<file path="src/rtl/i2c_clknrst_seq_pkg.sv">
// ============================================================================
// i2c_clknrst_seq_pkg : shared state encoding, timing constants and clamps
// Revision: 1.0
// ============================================================================
`default_nettype none

package i2c_clknrst_seq_pkg;

    typedef enum logic [2:0] {
        OFF    = 3'd0,
        RST    = 3'd1,
        SETTLE = 3'd2,
        RUN    = 3'd3,
        DRAIN  = 3'd4
    } state_e;

    localparam int SETTLE_CYCLES = 2;
    localparam int MIN_DIV       = 2;
    localparam int MIN_LEN       = 1;

    function automatic logic [31:0] clamp_div(input logic [31:0] v);
        return (v < 32'(MIN_DIV)) ? 32'(MIN_DIV) : v;
    endfunction

    function automatic logic [31:0] clamp_len(input logic [31:0] v);
        return (v < 32'(MIN_LEN)) ? 32'(MIN_LEN) : v;
    endfunction

endpackage

`default_nettype wire

</file>
<file path="src/rtl/i2c_clknrst_seq_div.sv">
// ============================================================================
// i2c_clknrst_seq_div : SCL half-period divider with hold/clear, registered
//                       tick and SCL level
// Revision: 1.0
// ============================================================================
`default_nettype none

module i2c_clknrst_seq_div #(
    parameter int DIV_W = 16
) (
    input  logic             clk,
    input  logic             reset,
    input  logic             en_i,
    input  logic             hold_i,
    input  logic             clear_i,
    input  logic [DIV_W-1:0] div_i,
    output logic             tick_o,
    output logic             scl_o
);
    import i2c_clknrst_seq_pkg::*;

    logic [DIV_W-1:0] cnt_q;
    logic [DIV_W-1:0] cnt_d;
    logic [DIV_W-1:0] w_eff_cnt;
    logic             tick_q;
    logic             scl_q;
    logic             stretched_q;
    logic             w_wrap;

    // After a stretch the high half restarts, so the first free cycle counts as 0.
    always_comb begin
        w_eff_cnt = stretched_q ? '0 : cnt_q;
        w_wrap    = en_i && !hold_i && (w_eff_cnt == (div_i - DIV_W'(1)));
        if (w_wrap) begin
            cnt_d = '0;
        end else if (w_eff_cnt == '1) begin
            cnt_d = w_eff_cnt;
        end else begin
            cnt_d = w_eff_cnt + DIV_W'(1);
        end
    end

    always_ff @(posedge clk) begin
        if (reset || clear_i) begin
            cnt_q       <= '0;
            tick_q      <= 1'b0;
            scl_q       <= 1'b1;
            stretched_q <= 1'b0;
        end else begin
            tick_q <= w_wrap;
            if (w_wrap) begin
                scl_q <= ~scl_q;
            end
            if (en_i) begin
                if (hold_i) begin
                    stretched_q <= 1'b1;
                end else begin
                    stretched_q <= 1'b0;
                    cnt_q       <= cnt_d;
                end
            end
        end
    end

    assign tick_o = tick_q;
    assign scl_o  = scl_q;

endmodule

`default_nettype wire

</file>
<file path="src/rtl/i2c_clknrst_seq.sv">
// ============================================================================
// i2c_clknrst_seq : reset/settle/SCL bring-up sequencer for an I2C datapath.
// Optional clock stretching: define I2C_CLKNRST_SEQ_STRETCH_EN.
// Revision: 1.0
// ============================================================================
`default_nettype none

module i2c_clknrst_seq
    import i2c_clknrst_seq_pkg::*;
#(
    parameter int DIV_W    = 16,
    parameter int RSTLEN_W = 8
) (
    input  logic                clk,
    input  logic                reset,
    input  logic                start_i,
    input  logic                stop_i,
    input  logic                rst_req_i,
    input  logic [DIV_W-1:0]    div_i,
    input  logic [RSTLEN_W-1:0] rst_len_i,
`ifdef I2C_CLKNRST_SEQ_STRETCH_EN
    input  logic                stretch_i,
`endif
    output logic                rst_o,
    output logic                tick_o,
    output logic                scl_o,
    output logic                running_o,
    output logic                busy_o
);

    state_e              state_q;
    state_e              state_d;
    logic [DIV_W-1:0]    div_q;
    logic [DIV_W-1:0]    div_d;
    logic [RSTLEN_W-1:0] len_q;
    logic [RSTLEN_W-1:0] len_d;
    logic                rst_q;
    logic                running_q;
    logic                busy_q;

    logic                w_scl;
    logic                w_div_en;
    logic                w_div_clr;
    logic                w_hold;
    logic                w_len_last;
    logic [DIV_W-1:0]    w_div_clamped;
    logic [RSTLEN_W-1:0] w_len_clamped;

    assign w_div_clamped = DIV_W'(clamp_div(32'(div_i)));
    assign w_len_clamped = RSTLEN_W'(clamp_len(32'(rst_len_i)));
    assign w_len_last    = (len_q == '0) || (len_q == RSTLEN_W'(1));

`ifdef I2C_CLKNRST_SEQ_STRETCH_EN
    assign w_hold = stretch_i && w_scl && ((state_q == RUN) || (state_q == DRAIN));
`else
    assign w_hold = 1'b0;
`endif

    // The length counter is shared: reset hold in RST, settle window in SETTLE.
    always_comb begin
        state_d  = state_q;
        div_d    = div_q;
        len_d    = len_q;
        w_div_en = 1'b0;
        case (state_q)
            OFF: begin
                if (!stop_i && start_i) begin
                    state_d = RST;
                    div_d   = w_div_clamped;
                    len_d   = w_len_clamped;
                end
            end
            RST: begin
                if (stop_i) begin
                    state_d = OFF;
                end else if (w_len_last) begin
                    state_d = SETTLE;
                    len_d   = RSTLEN_W'(SETTLE_CYCLES);
                end else begin
                    len_d = len_q - RSTLEN_W'(1);
                end
            end
            SETTLE: begin
                if (stop_i) begin
                    state_d = OFF;
                end else if (w_len_last) begin
                    state_d  = RUN;
                    len_d    = '0;
                    w_div_en = 1'b1;
                end else begin
                    len_d = len_q - RSTLEN_W'(1);
                end
            end
            RUN: begin
                if (stop_i) begin
                    state_d  = w_scl ? OFF : DRAIN;
                    w_div_en = !w_scl;
                end else if (rst_req_i) begin
                    state_d = RST;
                    len_d   = w_len_clamped;
                end else begin
                    w_div_en = 1'b1;
                end
            end
            DRAIN: begin
                if (rst_req_i) begin
                    state_d = RST;
                    len_d   = w_len_clamped;
                end else if (w_scl) begin
                    state_d = OFF;
                end else begin
                    w_div_en = 1'b1;
                end
            end
            default: begin
                state_d = OFF;
            end
        endcase
        if (state_d == OFF) begin
            len_d = '0;
        end
    end

    // Entering OFF or RST parks SCL high and empties the divider.
    assign w_div_clr = (state_d == OFF) || (state_d == RST);

    always_ff @(posedge clk) begin
        if (reset) begin
            state_q   <= OFF;
            div_q     <= DIV_W'(MIN_DIV);
            len_q     <= '0;
            rst_q     <= 1'b1;
            running_q <= 1'b0;
            busy_q    <= 1'b0;
        end else begin
            state_q   <= state_d;
            div_q     <= div_d;
            len_q     <= len_d;
            rst_q     <= (state_d == OFF) || (state_d == RST);
            running_q <= (state_d == RUN);
            busy_q    <= (state_d != OFF);
        end
    end

    i2c_clknrst_seq_div #(
        .DIV_W (DIV_W)
    ) u_div (
        .clk     (clk),
        .reset   (reset),
        .en_i    (w_div_en),
        .hold_i  (w_hold),
        .clear_i (w_div_clr),
        .div_i   (div_q),
        .tick_o  (tick_o),
        .scl_o   (w_scl)
    );

    assign scl_o     = w_scl;
    assign rst_o     = rst_q;
    assign running_o = running_q;
    assign busy_o    = busy_q;

endmodule

`default_nettype wire

</file>
<file path="config.mk">
export PLATFORM = ihp-sg13g2
export DESIGN_NAME = i2c_clknrst_seq
export DESIGN_NICKNAME = d
export VERILOG_FILES = /design/src/rtl/i2c_clknrst_seq_pkg.sv /design/src/rtl/i2c_clknrst_seq_div.sv /design/src/rtl/i2c_clknrst_seq.sv
export SDC_FILE = /design/constraint.sdc
export NUM_CORES = 1
export LEC_CHECK = 0
export BUFFER_PORTS_ARGS = -buffer_cell sg13g2_buf_2
export CAP_MARGIN = 20
export CORE_MARGIN = 30
export CORE_UTILIZATION = 54
export CTS_CLUSTER_SIZE = 5
export DETAILED_ROUTE_END_ITERATION = 10
export PLACE_DENSITY = 0.77
export SETUP_SLACK_MARGIN = 0.15
export SLEW_MARGIN = 20
export SYNTH_ARGS = -nofsm -noshare
export SYNTH_HDL_FRONTEND = slang
export SYNTH_SLANG_ARGS = --single-unit
</file>
<file path="constraint.sdc">
create_clock -name clk -period 1.6 [get_ports clk]
set_input_delay 0.32 -clock clk [delete_from_list [all_inputs] [get_ports clk]]
set_output_delay 0.32 -clock clk [all_outputs]
set_load 0.01 [all_outputs]
</file>
==> run summary <==
Summed over all failing endpoints, the final setup total negative slack is 0 ns. OpenSTA, run right after detailed placement, puts the worst setup slack at 0.0714 ns. By count the netlist is led by 50 x sg13g2_nand2_1, 48 x sg13g2_dfrbpq_1, 41 x sg13g2_nor2_1. The tool flagged a number of max-cap violations equal to 0.

The number of fill cells is 537. The largest net degree at the start of global routing is 9. After clock tree synthesis, the clock-pin slew on the worst setup and hold paths is 0.05 ns. The number of global-route vias before repair came out at 3044.

The highest ir drop seen on vdd came out at 0.00593 V. The total core area is 10500 um^2. Measured along the x axis, the die boundary spans 163 um.

The worst register-to-register path has a setup slack of 0.14 ns. The leakage power is 246 nW. After synthesis, the mean cell area works out to 14.4 um^2. In the final routing, the length of wire on Metal2 measures 5940 um. The transition time at the pin with the least slew margin is 0.246 ns.

After detailed routing, the average wire length per cell comes to 21.2 um. The worst-case hold slack came out at 0.267 ns. The flow ran to the end, and the final reports show no timing, DRC or antenna violations. The initial antenna violation count is 0. The total grt overflow is 0. The count of final setup violators is 0. The proportion of layout cells with a drive suffix above 1 came out at 16.8%. The share of the synthesized area in the top cell type came out at 41.1%.

Sequential elements use 41.1% of the synthesized area. The hold violation count in the final report came to 0. Along the worst path, the maximum fanout reaches 6. For this run, the number of Yosys warnings is 1. The depth of the CTS H-tree is 3. In this run the worst hold path is classified as input pin to flip-flop.

TritonCTS built the clock tree. The number of max-fanout violations in the final report came out at 0. For the worst-skew pair, the clock arrives at the later sink with an insertion delay of 0.23 ns. Summed over all nets, the half-perimeter wirelength after detailed placement is 8750 um. The post-synthesis instance area came out at 5730 um^2. The critical path is of the flip-flop to flip-flop type. The flow inserted 0 tap cells. The worst hold path depth is 3. The worst clock skew on the final layout is 0.00463 ns.

The global-route wire length before repair is 17500 um. The full die area is 26600 um^2. The worst setup path is launched from a flip-flop. Clock tree synthesis selected as its root buffer the cell sg13g2_buf_4.

In this run the tightest slew margin relative to its limit is 90.2%. Setup repair after global routing could not meet its margin everywhere. The fmax came out at 0.687 GHz. Summed over all instances, the cell type with the most area after synthesis is sg13g2_dfrbpq_1. The worst register-to-register path begins at div_q[6]. Row generation in the floorplan step produced 27 rows. The number of antenna diodes in the final layout is 0. The post-layout total power came out at 0.00243 W. In this run the most critical hold path is launched from div_i[4].

The synthesized flop and latch total is 48. The final instance count without filler cells is 537. From synthesis to final layout, the design area changed by 22.1%.

The CTS buffer count is 9. The number of DRC violations after detailed-routing iteration 0 came out at 190. In the detailed route, the total length drawn on Metal4 is 366 um. Summing over every cut layer, the via total after detailed routing is 3200. The residual DRC count came out at 0. The total clock sinks came out at 48.

The number of cells on the worst reg-to-reg path is 10. The final period utilization is 91.0%. The end of the worst register-to-register path is u_div.cnt_q[12].

The starting utilization of the core area came out at 54.6%. Ranked by total cell area, the synthesized netlist is headed by sg13g2_dfrbpq_1 41%, sg13g2_nand2_1 6.3%, sg13g2_a21oi_1 5.7%, sg13g2_nor2_1 5.2%, sg13g2_o21ai_1 4.0%. Global routing used 5.62% of the available tracks.

Synthesis instantiated 32 different standard cells from the library. The buffer levels on the longest clock path came out at 2. Among all cell types in the netlist, the one instantiated most often is sg13g2_nand2_1. STA puts the critical path data arrival time at 1.56 ns. In this run the vertical extent of the chip is 163 um.

Power spread over the standard cell area amounts to 348 nW/um^2. Pin placement for this block handled 34 I/O pins. The final weighted congestion of routability-driven global placement is 0.525. The total length of routed wires is 11400 um. The clock period minus final worst setup slack is 1.46 ns. The capturing element type of the critical path is a flip-flop. The count of buffers inserted at the top-level ports came out at 33. The hold buffer count at cts is 0. The path with the worst hold slack has its endpoint at div_q[4]. Setup slack closes at 0.144 ns.

The critical path data required time is 1.70 ns. The pre-antenna-repair detailed-routing pass consisted of 4 iterations. The final net count came out at 561. The number of nets with antenna violations after detailed routing came out at 0. The final-report max-slew violation count came to 0. The cell total after placement is 493. The synthesized instance count came out at 399. In the synthesized netlist the dominant register cell turns out to be sg13g2_dfrbpq_1.

The total length of routed Metal3 wires came out at 5060 um. The via density per instance is 5.96.
-- final cells by class --
class	count	area, um^2	area share, %
tie cells	48	348	4.98
flip-flops and latches	48	2370	33.8
multi-input cells	319	3240	46.3
inverters	15	85.3	1.22
clock buffers	16	181	2.59
repair buffers	91	775	11.1
-- worst max-delay path, cell delays in order (launching register included) --
cell             delay (ns)
sg13g2_dfrbpq_2        0.22
sg13g2_nor4_2          0.16
sg13g2_nand4_1         0.14
sg13g2_buf_2           0.14
sg13g2_buf_1           0.07
sg13g2_o21ai_1         0.14
sg13g2_a22oi_1         0.11
sg13g2_nand4_1         0.08
sg13g2_buf_1           0.08
sg13g2_nand2_2         0.10
sg13g2_o21ai_1         0.10
-- where the power goes --
| group | internal (W) | switching, W |
|---|---|---|
| sequential | 0.00164 | 0.0000203 |
| clock | 0.000256 | 0.000268 |
| combinational | 0.000106 | 0.000137 |
-- stage by stage --
step | util, % | area (um^2)
4_1_cts | 64.2 | 6730
2_1_floorplan | - | 6080
3_5_place_dp | 61.9 | 6490
5_1_grt | 66.7 | 6990
3_3_place_gp | 61.9 | 6490
6_report | 66.7 | 6990
-- layer usage --
layer   vias up  track usage (%)  part of all wire, %
Metal1     1678                -                    -
Metal2     1446             13.6                   52
Metal3       76             9.29                   45
Metal4        0           0.0852                  3.2
Metal5        -                0                    0
-- cell families after synthesis --
| group | Yosys count | synth area share [%] |
|---|---|---|
| buffers and inverters | 31 | 3.83 |
| AND/OR/NAND/NOR | 218 | 36.1 |
| AO/OA/AOI/OAI | 84 | 14.4 |
| multiplexers | 2 | 0.634 |
| flip-flops | 48 | 41.1 |
| XOR/XNOR | 15 | 3.80 |
| other | 1 | 0.127 |
-- layout by cell type, fill, tap and decap left out, drive strengths merged --
master  Yosys  layout
a21o        8       8
a21oi      36      36
a221oi      2       2
a22oi      13      13
and2       16      16
and3        4       4
and4        7       7
buf        16     107
dfrbpq     48      48
inv        15      15
mux2        2       2
nand2      51      51
nand2b      8       8
nand3      21      21
nand3b      3       3
nand4      10      10
nor2       41      41
nor2b      13      13
nor3       16      16
nor4       20      20
o21ai      25      25
or2         3       3
or3         1       1
or4         4       4
tiehi       1      48
xnor2       9       9
xor2        6       6
-- sequential cells by signal, summed over array words and instances (netlist names) --
name and cells:
u_div.scl_o 1, busy_o 1, state_q 3, u_div.tick_o 1, running_o 1, rst_o 1
u_div.cnt_q 16, div_q 16, len_q 8
-- repair_timing --
item	in CTS	in global routing
setup buffers	2	26
resized for setup	7	17
setup endpoints to repair	20	27
pin swaps	2	14
-- worst max path at each step --
| stage | cells after the start | endpoint | start | slack, ns |
|---|---|---|---|---|
| after floorplan | 8 | u_div.cnt_q[10] | div_q[0] | 0.07 |
| after global placement | 8 | u_div.cnt_q[7] | div_q[4] | 0.12 |
| after detailed placement | 8 | u_div.cnt_q[7] | div_q[4] | 0.07 |
| after CTS | 9 | u_div.cnt_q[6] | len_q[1] | 0.15 |
| after global routing | 10 | u_div.cnt_q[12] | div_q[6] | 0.04 |
| final | 10 | u_div.cnt_q[12] | div_q[6] | 0.14 |
No activity file was read; power rests on OpenSTA's default activity.
